--- src/rtl/cu_pkg.sv ---
// ============================================================================
// Module   : cu_pkg
// Purpose  : Shared types and encodings for the CPU control unit.
// Revision : 1.0 - initial release
// ============================================================================
`default_nettype none

package cu_pkg;

  typedef enum logic [3:0] {
    ST_BOOT   = 4'd0,
    ST_FETCH  = 4'd1,
    ST_DECODE = 4'd2,
    ST_EXEC   = 4'd3,
    ST_WB_ALU = 4'd4,
    ST_MEM_RD = 4'd5,
    ST_MEM_WR = 4'd6,
    ST_WB_IMM = 4'd7,
    ST_BRANCH = 4'd8,
    ST_CALL   = 4'd9,
    ST_HALT   = 4'd10
  } state_e;

  typedef enum logic [1:0] {
    CLS_ALU_RR = 2'b00,
    CLS_ALU_RI = 2'b01,
    CLS_MEM    = 2'b10,
    CLS_CTRL   = 2'b11
  } op_class_e;

  typedef enum logic [2:0] {
    SUB_LD  = 3'b000,
    SUB_ST  = 3'b001,
    SUB_LDI = 3'b010,
    SUB_LDA = 3'b011,
    SUB_STA = 3'b100
  } mem_subop_e;

  typedef enum logic [2:0] {
    SUB_JMP  = 3'b000,
    SUB_JR   = 3'b001,
    SUB_BZ   = 3'b010,
    SUB_BNZ  = 3'b011,
    SUB_CALL = 3'b100,
    SUB_HALT = 3'b111
  } ctrl_subop_e;

  typedef enum logic [1:0] {
    PC_SEL_INC  = 2'd0,
    PC_SEL_IMM1 = 2'd1,
    PC_SEL_RB1  = 2'd2,
    PC_SEL_ZERO = 2'd3
  } pc_sel_e;

  typedef enum logic [1:0] {
    ADDR_SEL_PC   = 2'd0,
    ADDR_SEL_RB1  = 2'd1,
    ADDR_SEL_IMM2 = 2'd2,
    ADDR_SEL_ALU  = 2'd3
  } addr_sel_e;

  typedef enum logic [1:0] {
    DIN_SEL_ALU  = 2'd0,
    DIN_SEL_MEM  = 2'd1,
    DIN_SEL_IMM2 = 2'd2,
    DIN_SEL_PC   = 2'd3
  } din_sel_e;

  // Exactly one field is set for any opcode; unmapped subops land in nop.
  typedef struct packed {
    logic alu_rr;
    logic alu_ri;
    logic ld;
    logic st;
    logic ldi;
    logic lda;
    logic sta;
    logic jmp;
    logic jr;
    logic bz;
    logic bnz;
    logic call;
    logic halt;
    logic nop;
  } instr_kind_t;

  function automatic op_class_e opcode_class(input logic [4:0] op);
    return op_class_e'(op[4:3]);
  endfunction

  function automatic logic [2:0] opcode_subop(input logic [4:0] op);
    return op[2:0];
  endfunction

endpackage

`default_nettype wire

--- src/rtl/cu_opcode_decode.sv ---
// ============================================================================
// Module   : cu_opcode_decode
// Purpose  : Combinational opcode to one-hot instruction-kind decoder.
// Revision : 1.0 - initial release
// ============================================================================
`default_nettype none

module cu_opcode_decode
  import cu_pkg::*;
(
  input  logic [4:0]  opcode,
  output instr_kind_t kind
);

  logic [2:0] subop;

  assign subop = opcode_subop(opcode);

  always_comb begin
    kind = '0;
    case (opcode_class(opcode))
      CLS_ALU_RR: kind.alu_rr = 1'b1;
      CLS_ALU_RI: kind.alu_ri = 1'b1;
      CLS_MEM: begin
        case (subop)
          SUB_LD:  kind.ld  = 1'b1;
          SUB_ST:  kind.st  = 1'b1;
          SUB_LDI: kind.ldi = 1'b1;
          SUB_LDA: kind.lda = 1'b1;
          SUB_STA: kind.sta = 1'b1;
          default: kind.nop = 1'b1;
        endcase
      end
      CLS_CTRL: begin
        case (subop)
          SUB_JMP:  kind.jmp  = 1'b1;
          SUB_JR:   kind.jr   = 1'b1;
          SUB_BZ:   kind.bz   = 1'b1;
          SUB_BNZ:  kind.bnz  = 1'b1;
          SUB_CALL: kind.call = 1'b1;
          SUB_HALT: kind.halt = 1'b1;
          default:  kind.nop  = 1'b1;
        endcase
      end
      default: kind.nop = 1'b1;
    endcase
  end

endmodule

`default_nettype wire

--- src/rtl/cpu_control_unit.sv ---
// ============================================================================
// Module   : cpu_control_unit
// Purpose  : Multicycle control FSM sequencing the 16-bit CPU datapath.
//            Optional macro CU_MEM_WAIT_EN stalls memory states on mem_ready.
// Revision : 1.0 - initial release
// ============================================================================
`default_nettype none

module cpu_control_unit
  import cu_pkg::*;
#(
  parameter int WORD_SIZE = 16,
  parameter int Z_BIT     = 0
) (
  input  logic                 clk,
  input  logic                 rst_n,
  input  logic [4:0]           opcode,
  input  logic [WORD_SIZE-1:0] status_reg,
  input  logic                 mem_ready,
  output logic                 ALU_in2_mux,
  output logic                 mem_out_mux,
  output logic [1:0]           PC_mux,
  output logic [1:0]           memory_addr_mux,
  output logic [1:0]           data_in_mux,
  output logic                 reg_buff1_write,
  output logic                 reg_buff2_write,
  output logic                 status_reg_write,
  output logic                 ALU_out_write,
  output logic                 reg_write,
  output logic                 PC_write,
  output logic                 IR_write,
  output logic                 mem_req,
  output logic                 mem_write,
  output logic                 halted
);

  state_e      state_q;
  state_e      state_d;
  instr_kind_t kind;
  logic        mem_go;
  logic        zero_flag;
  logic        unused_inputs;

  cu_opcode_decode u_decode (
    .opcode (opcode),
    .kind   (kind)
  );

`ifdef CU_MEM_WAIT_EN
  assign mem_go = mem_ready;
`else
  assign mem_go = 1'b1;
`endif

  assign zero_flag     = status_reg[Z_BIT];
  assign unused_inputs = ^{status_reg, mem_ready};

  always_ff @(posedge clk or negedge rst_n) begin
    if (!rst_n) begin
      state_q <= ST_BOOT;
    end else begin
      state_q <= state_d;
    end
  end

  always_comb begin
    state_d          = state_q;
    ALU_in2_mux      = 1'b0;
    mem_out_mux      = 1'b0;
    PC_mux           = PC_SEL_INC;
    memory_addr_mux  = ADDR_SEL_PC;
    data_in_mux      = DIN_SEL_ALU;
    reg_buff1_write  = 1'b0;
    reg_buff2_write  = 1'b0;
    status_reg_write = 1'b0;
    ALU_out_write    = 1'b0;
    reg_write        = 1'b0;
    PC_write         = 1'b0;
    IR_write         = 1'b0;
    mem_req          = 1'b0;
    mem_write        = 1'b0;
    halted           = 1'b0;

    case (state_q)
      ST_BOOT: state_d = ST_FETCH;

      // Strobes and selects stay up while stalled; only the enables wait.
      ST_FETCH: begin
        mem_req         = 1'b1;
        memory_addr_mux = ADDR_SEL_PC;
        PC_mux          = PC_SEL_INC;
        IR_write        = mem_go;
        PC_write        = mem_go;
        if (mem_go) state_d = ST_DECODE;
      end

      ST_DECODE: begin
        reg_buff1_write = 1'b1;
        reg_buff2_write = 1'b1;
        if (kind.alu_rr || kind.alu_ri)                 state_d = ST_EXEC;
        else if (kind.ld || kind.lda)                   state_d = ST_MEM_RD;
        else if (kind.st || kind.sta)                   state_d = ST_MEM_WR;
        else if (kind.ldi)                              state_d = ST_WB_IMM;
        else if (kind.jmp || kind.jr || kind.bz || kind.bnz) state_d = ST_BRANCH;
        else if (kind.call)                             state_d = ST_CALL;
        else if (kind.halt)                             state_d = ST_HALT;
        else                                            state_d = ST_FETCH;
      end

      ST_EXEC: begin
        ALU_out_write    = 1'b1;
        status_reg_write = 1'b1;
        ALU_in2_mux      = kind.alu_rr;
        state_d          = ST_WB_ALU;
      end

      ST_WB_ALU: begin
        reg_write   = 1'b1;
        data_in_mux = DIN_SEL_ALU;
        state_d     = ST_FETCH;
      end

      ST_MEM_RD: begin
        mem_req         = 1'b1;
        memory_addr_mux = kind.lda ? ADDR_SEL_IMM2 : ADDR_SEL_RB1;
        data_in_mux     = DIN_SEL_MEM;
        reg_write       = mem_go;
        if (mem_go) state_d = ST_FETCH;
      end

      ST_MEM_WR: begin
        mem_req         = 1'b1;
        mem_write       = 1'b1;
        memory_addr_mux = kind.sta ? ADDR_SEL_IMM2 : ADDR_SEL_RB1;
        mem_out_mux     = kind.sta;
        if (mem_go) state_d = ST_FETCH;
      end

      ST_WB_IMM: begin
        reg_write   = 1'b1;
        data_in_mux = DIN_SEL_IMM2;
        state_d     = ST_FETCH;
      end

      // Flags come from the last completed ALU op; BZ/BNZ only commit on match.
      ST_BRANCH: begin
        PC_mux   = kind.jr ? PC_SEL_RB1 : PC_SEL_IMM1;
        PC_write = kind.jmp | kind.jr | (kind.bz & zero_flag) | (kind.bnz & ~zero_flag);
        state_d  = ST_FETCH;
      end

      // PC already points past CALL, so it is the return address written here.
      ST_CALL: begin
        reg_write   = 1'b1;
        data_in_mux = DIN_SEL_PC;
        PC_write    = 1'b1;
        PC_mux      = PC_SEL_IMM1;
        state_d     = ST_FETCH;
      end

      ST_HALT: begin
        halted  = 1'b1;
        state_d = ST_HALT;
      end

      default: state_d = ST_BOOT;
    endcase
  end

endmodule

`default_nettype wire
--- config.mk ---
export PLATFORM = asap7
export DESIGN_NAME = cpu_control_unit
export DESIGN_NICKNAME = d
export VERILOG_FILES = /design/src/rtl/cu_pkg.sv /design/src/rtl/cu_opcode_decode.sv /design/src/rtl/cpu_control_unit.sv
export SDC_FILE = /design/constraint.sdc
export NUM_CORES = 1
export LEC_CHECK = 0
export BUFFER_PORTS_ARGS = -buffer_cell BUFx2_ASAP7_75t_R
export CAP_MARGIN = 15
export CORE_MARGIN = 2.5
export CORE_UTILIZATION = 47
export CORNER = BC
export CTS_BUF_LIST = BUFx8_ASAP7_75t_R BUFx16f_ASAP7_75t_R
export DETAILED_ROUTE_END_ITERATION = 8
export PLACE_DENSITY = 0.95
export SKIP_CTS_REPAIR_TIMING = 1
export SYNTH_ARGS = -nofsm -noshare
export SYNTH_HDL_FRONTEND = slang
export SYNTH_SLANG_ARGS = --single-unit
--- constraint.sdc ---
# times in ps, capacitances in fF
create_clock -name clk -period 255 [get_ports clk]
set_input_delay 0 -clock clk [delete_from_list [all_inputs] [get_ports clk]]
set_output_delay 0 -clock clk [all_outputs]
set_load 2 [all_outputs]
==> flow_summary.toml, run 1 <==
[routing]
wl_um = 237
via_per_inst = 5.68
vias = 772
drcViolationCount = 0
ant_nets = 0
dr.first_iter.drc_count = 21
wl_per_cell_um = 1.74
dr.pass1.iters = 2

[synth]
synthXorXnorAreaFrac = 0.0559
synth_cell_types = 28
synth_simple_gate_area_frac = 0.436
ys_ff_latch = 4
synth_area_um2 = 8.87
yosysSeqAreaShare = 0.171
yosysWarnings = 1
yosys.area_share.adder = 0
synth_comb_area_leader = "simple AND/OR/NAND/NOR gates"
syn_avg_cell_area_um2 = 0.112
synth_compound_area_frac = 0.191
syn_inst = 79

[critical_path]
cp_num_buf_inv = 2
critical_path.endpoint_type = "output port"
r2r.worst_path.cells = 4
cp.arrival_ps = 191
crit_chain = "INVx1 > AND3x1 > OA21x2 > AO21x1 > BUFx2"
cp_max_fo = 9
cp.required_ps = 255
start_kind = "flip-flop"
cpPeakStageDelay_ps = 58
r2r_slack_ps = 89
crit_type = "reg2out"
cp_top_family = "flip-flops"
r2r-start = "state_q[0]"
rr_endpoint = "state_q[1]"
crit_slowest_cell = "DFFASRHQNx1"

[timing]
finalHoldViolCount = 0
finalSetupTns_ps = 0
setup_viol = 0
finalCritPeriodShare = 0.749
tightestPinTransition_ps = 61.3
skew_ps = 0.351
rsz0062_at_grt = "no"
relSlewSlack = 0.809
timing.fmax_ghz = 5.23
layout_min_cycle_time_ps = 191
drv_slew = 0

[placement]
gp_congestion = 0.486
hpwl_um = 195
numPortBuffers = 25
dp_cells = 130

[global_route]
grt_pass1_wl_um = 372
grt_max_degree = 11
grt_pass1_vias = 807
grtUsageTotal = 0.0325
gr-total-overflow = 0

[final_layout]
num-fill-cells = 113
layout-drive-gt1-share = 0.547
instances_no_fill = 136
top_register = "state_q"
syn_to_final_growth_pct = 31.4
largestRegisters = "state_q (4)"
largest_register_ff_count = 4
diodes = 0
fin_nets = 132

[die]
io_pins = 42
initial_core_util = 0.513
rows = 15
dieWidth_um = 9.34
die_y_um = 9.34
core_region_area_um2 = 17.3
die_area_um2 = 87.3

[cts]
cts_buffers = 3
cts_tree = "done"
clk_latency_ps = 30
clk_pin_slew_ps = 7
cts_buffer_depth = 2
cts_sinks = 4
htreeDepth = 1
ctsRootBufferMaster = "BUFx8"

[outcome]
status = "finished clean"

[min_path]
hp-class = "in2async"

[power_and_ir_drop]
ir_drop_uv = 10400
powerDensity_mw_per_mm2 = 28200
power.leakage_nw = 7.32

[job]
drv_cap = 0
-- stage by stage --
| step | setup slack, ps | utilization | instance area, um^2 | hold WS (ps) | power (W) |
|---|---|---|---|---|---|
| global placement | 92.7 | 0.631 | 10.9 | -3.28 | 0.000262 |
| CTS | 64.2 | 0.662 | 11.4 | -35.6 | 0.000330 |
| finish | 63.9 | 0.674 | 11.6 | 0.113 | 0.000329 |
| floorplan | 95.5 | - | 9.00 | -16.9 | 0.000233 |
| global route | 57.4 | 0.674 | 11.6 | 1.76 | 0.000342 |
| detailed placement | 90.9 | 0.631 | 10.9 | -2.96 | 0.000266 |
-- cells by family (layout without fill, tap and decap cells) --
logic type | after synthesis | in the layout
compound gates | 16 | 16
xor+xnor | 3 | 3
buf+inv | 17 | 41
flops | 4 | 4
other cells | 1 | 4
simple gates | 38 | 38
-- cells in the mapped netlist --
| library cell | instances | area (um^2) |
|---|---|---|
| XNOR2x2 | 2 | 0.321 |
| NOR2x1 | 1 | 0.0875 |
| NOR3x1 | 2 | 0.321 |
| OA21x2 | 6 | 0.612 |
| BUFx6f | 3 | 0.437 |
| INVx1 | 9 | 0.394 |
| BUFx2 | 2 | 0.146 |
| OR3x2 | 1 | 0.102 |
| OR4x1 | 4 | 0.408 |
| AO21x2 | 2 | 0.204 |
| AOI211x1 | 1 | 0.175 |
| NAND2x1 | 4 | 0.350 |
| AND2x4 | 1 | 0.146 |
| AND2x2 | 6 | 0.525 |
| INVx3 | 1 | 0.0729 |
| AO21x1 | 4 | 0.350 |
| OR3x1 | 1 | 0.0875 |
| TIEHIx1 | 1 | 0.0437 |
| AND3x1 | 9 | 0.787 |
| XNOR2x1 | 1 | 0.175 |
| OR2x2 | 1 | 0.0875 |
| BUFx3 | 1 | 0.0875 |
| AND4x2 | 3 | 0.350 |
| AND3x4 | 1 | 0.204 |
| BUFx4f | 1 | 0.117 |
| DFFASRHQNx1 | 4 | 1.52 |
| AND4x1 | 4 | 0.408 |
| OA211x2 | 3 | 0.350 |
-- layout make-up --
class	count	area (um^2)	share of cell area
clock buffers	3	0.525	0.0451
inverters	10	0.467	0.0401
tie cells	4	0.175	0.0150
multi-input cells	57	6.05	0.519
well taps	30	0.875	0.0751
repair buffers	28	2.04	0.175
flip-flops and latches	4	1.52	0.130
-- routing by layer --
layer | track usage | wire, um | up-vias
M6 | 0 | 0 | 0
M1 | - | - | 324
M4 | 0.0162 | 26 | 13
M5 | 0.0159 | 10 | 0
M3 | 0.0696 | 125 | 44
M7 | 0 | 0 | -
M2 | 0.0557 | 74 | 391
-- placed cells by master, fill, tap and decap left out --
cell         synthesis  final
BUFx2                2     28
INVx1                9      9
AND3x1               9      9
AND2x2               6      6
OA21x2               6      6
AND4x1               4      4
NAND2x1              4      4
OR4x1                4      4
AO21x1               4      4
DFFASRHQNx1          4      4
TIEHIx1              1      4
OA211x2              3      3
AND4x2               3      3
BUFx8                0      3
NOR3x1               2      2
AO21x2               2      2
XNOR2x2              2      2
INVx3                1      1
AND2x4               1      1
NOR2x1               1      1
OR3x1                1      1
AOI211x1             1      1
AND3x4               1      1
XNOR2x1              1      1
OR2x2                1      1
OR3x2                1      1
-- worst reg2reg max path: stages (launching register included) --
cell and delay, ps:
DFFASRHQNx1 58, INVx1 37, AND4x2 32, OR2x2 15, AO21x2 11
-- power breakdown --
group,switching [W],total [W],internal [W],leakage (nW)
Sequential,0.0000257,0.0000612,0.0000355,0.438
Clock,0.0000111,0.0000639,0.0000528,0.457
Combinational,0.0000953,0.000204,0.000108,6.43
Total,0.000132,0.000329,0.000197,7.32
-- how the worst max path moves through the flow --
stage / slack (ps) / startpoint / to / cells past startpoint
2_1_floorplan: 96 / state_q[0] / state_q[1] / 4
3_3_place_gp: 93 / state_q[2] / state_q[0] / 4
3_5_place_dp: 91 / state_q[0] / state_q[1] / 4
4_1_cts: 64 / state_q[0] / reg_write / 5
5_1_grt: 57 / state_q[0] / reg_write / 5
6_report: 64 / state_q[0] / reg_write / 5
No activity file was read; power rests on OpenSTA's default activity.
==> inputs of run 2 (changes only) <==
--- a/config.mk
+++ b/config.mk
@@ -8,11 +8,11 @@
 export BUFFER_PORTS_ARGS = -buffer_cell BUFx2_ASAP7_75t_R
 export CAP_MARGIN = 15
 export CORE_MARGIN = 2.5
-export CORE_UTILIZATION = 47
+export CORE_UTILIZATION = 44
 export CORNER = BC
 export CTS_BUF_LIST = BUFx8_ASAP7_75t_R BUFx16f_ASAP7_75t_R
 export DETAILED_ROUTE_END_ITERATION = 8
-export PLACE_DENSITY = 0.95
+export PLACE_DENSITY = 0.92
 export SKIP_CTS_REPAIR_TIMING = 1
 export SYNTH_ARGS = -nofsm -noshare
 export SYNTH_HDL_FRONTEND = slang
==> constraint.sdc (replaced) <==
# times in ps, capacitances in fF
create_clock -name clk -period 190 [get_ports clk]
set_input_delay 0 -clock clk [delete_from_list [all_inputs] [get_ports clk]]
set_output_delay 0 -clock clk [all_outputs]
set_load 2 [all_outputs]
==> flow_summary.toml, run 2 (synthesis results as in run 1) <==
[min_path]
holdPathStages = 3
hp-class = "in2reg"
min_from = "opcode[4]"
holdPathEnd = "state_q[2]"

[timing]
skew_ps = 0.395
drv_slew = 0
finalCritPeriodShare = 0.968
relSlewSlack = 0.834
finalSetupTns_ps = 0
timing.fmax_ghz = 5.44
tightestPinTransition_ps = 53.3
rsz0062_at_grt = "no"
finalHoldViolCount = 0
layout_min_cycle_time_ps = 184
setup_viol = 0

[routing]
drcViolationCount = 0
wl_um = 248
dr.pass1.iters = 2
ant_nets = 0
vias = 821
wl_per_cell_um = 1.78
via_per_inst = 5.91
dr.first_iter.drc_count = 21

[cts]
clk_pin_slew_ps = 6
clk_latency_ps = 31
cts_tree = "done"
cts_sinks = 4
cts_buffers = 3
htreeDepth = 1
ctsRootBufferMaster = "BUFx8"
cts_buffer_depth = 2

[final_layout]
largestRegisters = "state_q (4)"
multi_input_area_um2 = 6.05
diodes = 0
syn_to_final_growth_pct = 34.4
instances_no_fill = 139
regArea_um2 = 1.52
layout-drive-gt1-share = 0.569
top_register = "state_q"
final_common_cell = "BUFx2"
num-fill-cells = 109
mostFrequentLayoutCells = "29 x BUFx2, 9 x AND3x1, 8 x INVx1, 6 x AND2x2, 6 x OA21x2"
fin_nets = 135
largest_register_ff_count = 4

[power_and_ir_drop]
p_int_w = 0.000273
p_clk_frac = 0.190
ir_drop_uv = 12000
p_seq_frac = 0.160
p_comb_frac = 0.651
power.leakage_nw = 7.58
powerDensity_mw_per_mm2 = 38300
p_sw_w = 0.000183
switching_share = 0.402

[critical_path]
worstSetupStartpoint = "state_q[3]"
r2r.worst_path.cells = 4
start_kind = "flip-flop"
r2r_slack_ps = 33
critical_path.endpoint_type = "output port"
cp.arrival_ps = 184
cp.required_ps = 190
cp_max_fo = 8
crit_type = "reg2out"
rr_endpoint = "state_q[3]"
r2r-start = "state_q[0]"

[global_route]
grt_pass1_wl_um = 372
gr-total-overflow = 0
grtUsageTotal = 0.0329
grt_max_degree = 11
grt_pass1_vias = 798

[job]
drv_cap = 0

[die]
core_region_area_um2 = 17.9
die_area_um2 = 90.0
dieWidth_um = 9.49
io_pins = 42
initial_core_util = 0.494
die_y_um = 9.49
rows = 15

[placement]
dp_cells = 132
gp_congestion = 0.482
numPortBuffers = 25
hpwl_um = 201

[outcome]
status = "finished clean"
[run 2: final cells by class]
| class | count | area share |
|---|---|---|
| clock buffer | 3 | 0.0441 |
| inverter | 10 | 0.0404 |
| multi-input combinational | 57 | 0.508 |
| sequential | 4 | 0.127 |
| tap | 30 | 0.0734 |
| tie | 4 | 0.0147 |
| timing repair buffer | 31 | 0.192 |
[run 2: worst max-delay path by stage]
stage	cells past startpoint	end
2_1_floorplan	4	state_q[1]
3_3_place_gp	4	state_q[1]
3_5_place_dp	4	state_q[1]
4_1_cts	5	memory_addr_mux[0]
5_1_grt	5	data_in_mux[1]
6_report	5	data_in_mux[1]
[run 2: critical path, cell delays in order (launching register included)]
cell,delay [ps]
DFFASRHQNx1,54
INVx1,31
AND3x1,25
AO21x1,13
AND2x2,14
BUFx2,15
[run 2: power by group through the flow]
stage                     clock network [W]  logic [W]  registers, W
after global routing              0.0000891   0.000309     0.0000743
final                             0.0000865   0.000297     0.0000730
after detailed placement                  0   0.000296     0.0000716
after floorplan                           0   0.000252     0.0000609
after CTS                         0.0000870   0.000298     0.0000717
after global placement                    0   0.000292     0.0000706
[run 2: per-layer routing]
layer / wire length (um) / track usage / up-vias
M4: 29 / 0.0195 / 17
M5: 18 / 0.0179 / 0
M7: 0 / 0 / -
M2: 77 / 0.0517 / 425
M1: - / - / 331
M6: 0 / 0 / 0
M3: 123 / 0.0710 / 48
[run 2: metrics by stage]
stage,utilization,power (W),hold slack [ps],setup WS [ps],cell area (um^2)
2_1_floorplan,-,0.000313,-16.9,30.5,9.00
3_3_place_gp,0.618,0.000363,-3.20,28.5,11.1
3_5_place_dp,0.618,0.000368,-2.59,26.6,11.1
4_1_cts,0.647,0.000456,-36.5,-1.31,11.6
5_1_grt,0.664,0.000473,10.1,2.95,11.9
6_report,0.664,0.000456,9.87,6.14,11.9
==> inputs of run 3 (changes only) <==
--- a/config.mk
+++ b/config.mk
@@ -13,6 +13,7 @@
 export CTS_BUF_LIST = BUFx8_ASAP7_75t_R BUFx16f_ASAP7_75t_R
 export DETAILED_ROUTE_END_ITERATION = 8
 export PLACE_DENSITY = 0.92
+export SETUP_SLACK_MARGIN = 10.0
 export SKIP_CTS_REPAIR_TIMING = 1
 export SYNTH_ARGS = -nofsm -noshare
 export SYNTH_HDL_FRONTEND = slang
==> flow_summary.toml, run 3 (synthesis results as in run 1) <==
[critical_path]
cp.required_ps = 190
crit_chain = "INVx1 > AND2x2 > OA21x2 > AO21x1 > BUFx2"
crit_slowest_cell = "DFFASRHQNx1"
r2r-start = "state_q[2]"
rr_endpoint = "state_q[0]"
r2r.worst_path.cells = 5
r2r_slack_ps = 24
critical_path.endpoint_type = "output port"
cp_num_buf_inv = 2
start_kind = "flip-flop"
cpPeakStageDelay_ps = 54
cp.arrival_ps = 175
cp_max_fo = 6
cp_top_family = "flip-flops"
crit_type = "reg2out"

[routing]
dr.first_iter.drc_count = 23
wl_m4_um = 32
via_per_inst = 5.87
wl_per_cell_um = 1.80
wl_m3_um = 129
drcViolationCount = 0
wl_m2_um = 78
wl_um = 258
dr.pass1.iters = 2
ant_nets = 0
vias = 840

[timing]
finalWorstSetupSlack_ps = 14.9
timing.fmax_ghz = 5.71
layout_min_cycle_time_ps = 175
whs_ps = 9.80
rsz0062_at_grt = "no"
drv_slew = 0
finalHoldViolCount = 0
tightestPinTransition_ps = 44.2
relSlewSlack = 0.862
setup_viol = 0
finalCritPeriodShare = 0.922
skew_ps = 0.453

[final_layout]
fin_nets = 139
mostFrequentLayoutCells = "29 x BUFx2, 9 x AND3x1, 7 x INVx1"
layout-drive-gt1-share = 0.593
largestRegisters = "state_q (4)"
diodes = 0
syn_to_final_growth_pct = 38.5
regArea_um2 = 1.52
num-fill-cells = 104
top_register = "state_q"
multi_input_area_um2 = 6.05
final_common_cell = "BUFx2"
largest_register_ff_count = 4

[cts]
cts_sinks = 4
clk_latency_ps = 31
cts_buffers = 3
cts_tree = "done"
htreeDepth = 1
cts_buffer_depth = 2
ctsRootBufferMaster = "BUFx8"
clk_pin_slew_ps = 6

[die]
die_area_um2 = 90.0
io_pins = 42
dieWidth_um = 9.49
initial_core_util = 0.494
core_region_area_um2 = 17.9
rows = 15
die_y_um = 9.49

[global_route]
grt_max_degree = 11
gr-total-overflow = 0
grt_pass1_wl_um = 372
grtUsageTotal = 0.0329
grt_pass1_vias = 798

[power_and_ir_drop]
powerDensity_mw_per_mm2 = 39300
ir_drop_uv = 12200
power.leakage_nw = 7.96

[placement]
gp_congestion = 0.482
numPortBuffers = 25
hpwl_um = 201
pre_cts_ws_ps = 26.6

[min_path]
holdPathStages = 3
hp-class = "in2reg"
min_from = "opcode[4]"
holdPathEnd = "state_q[2]"

[outcome]
status = "finished clean"

[job]
drv_cap = 0
==> run 3: cell count changes in the layout (fill, tap and decap cells not counted) <==
cell | before | now
INVx1 | 8 | 7
BUFx3 | 2 | 6
INVx2 | 1 | 2
==> run 3: layer usage <==
metal  track usage  share of wire  vias up
M1               -              -      339
M2          0.0517           0.30      429
M3          0.0710           0.50       55
M4          0.0195           0.12       17
M5          0.0179          0.070        0
M6               0              0        0
M7               0              0        -
==> run 3: worst min-delay path, cell delays in order <==
cell and delay, ps:
BUFx2 13, OA211x2 24, AO21x1 14
==> run 3: power breakdown <==
part	switching, W	total [W]	internal (W)
clock	0.0000157	0.0000866	0.0000709
combinational	0.000153	0.000327	0.000173
sequential	0.0000214	0.0000690	0.0000476
total	0.000190	0.000482	0.000292
==> run 3: layout make-up <==
type	count	area share
tap	30	0.0713
multi-input combinational	57	0.493
sequential	4	0.124
clock buffer	3	0.0428
timing repair buffer	35	0.215
inverter	10	0.0404
tie	4	0.0143
==> run 3: how the worst max path moves through the flow <==
stage | cells after the start | from | slack [ps] | end
finish | 5 | state_q[2] | 15 | reg_write
global route | 5 | state_q[2] | 10 | reg_write
CTS | 5 | state_q[0] | -1 | memory_addr_mux[0]
detailed placement | 4 | state_q[0] | 27 | state_q[1]
global placement | 4 | state_q[0] | 28 | state_q[1]
floorplan | 4 | state_q[0] | 31 | state_q[1]
==> run 3: metrics by stage <==
| stage | area [um^2] | instances | total power (W) | setup TNS (ps) | util |
|---|---|---|---|---|---|
| 2_1_floorplan | 9.00 | 82 | 0.000313 | 0 | - |
| 3_3_place_gp | 11.1 | 132 | 0.000363 | 0 | 0.618 |
| 3_5_place_dp | 11.1 | 132 | 0.000368 | 0 | 0.618 |
| 4_1_cts | 11.6 | 135 | 0.000456 | -1.39 | 0.647 |
| 5_1_grt | 12.3 | 143 | 0.000500 | 0 | 0.685 |
| 6_report | 12.3 | 143 | 0.000482 | 0 | 0.685 |
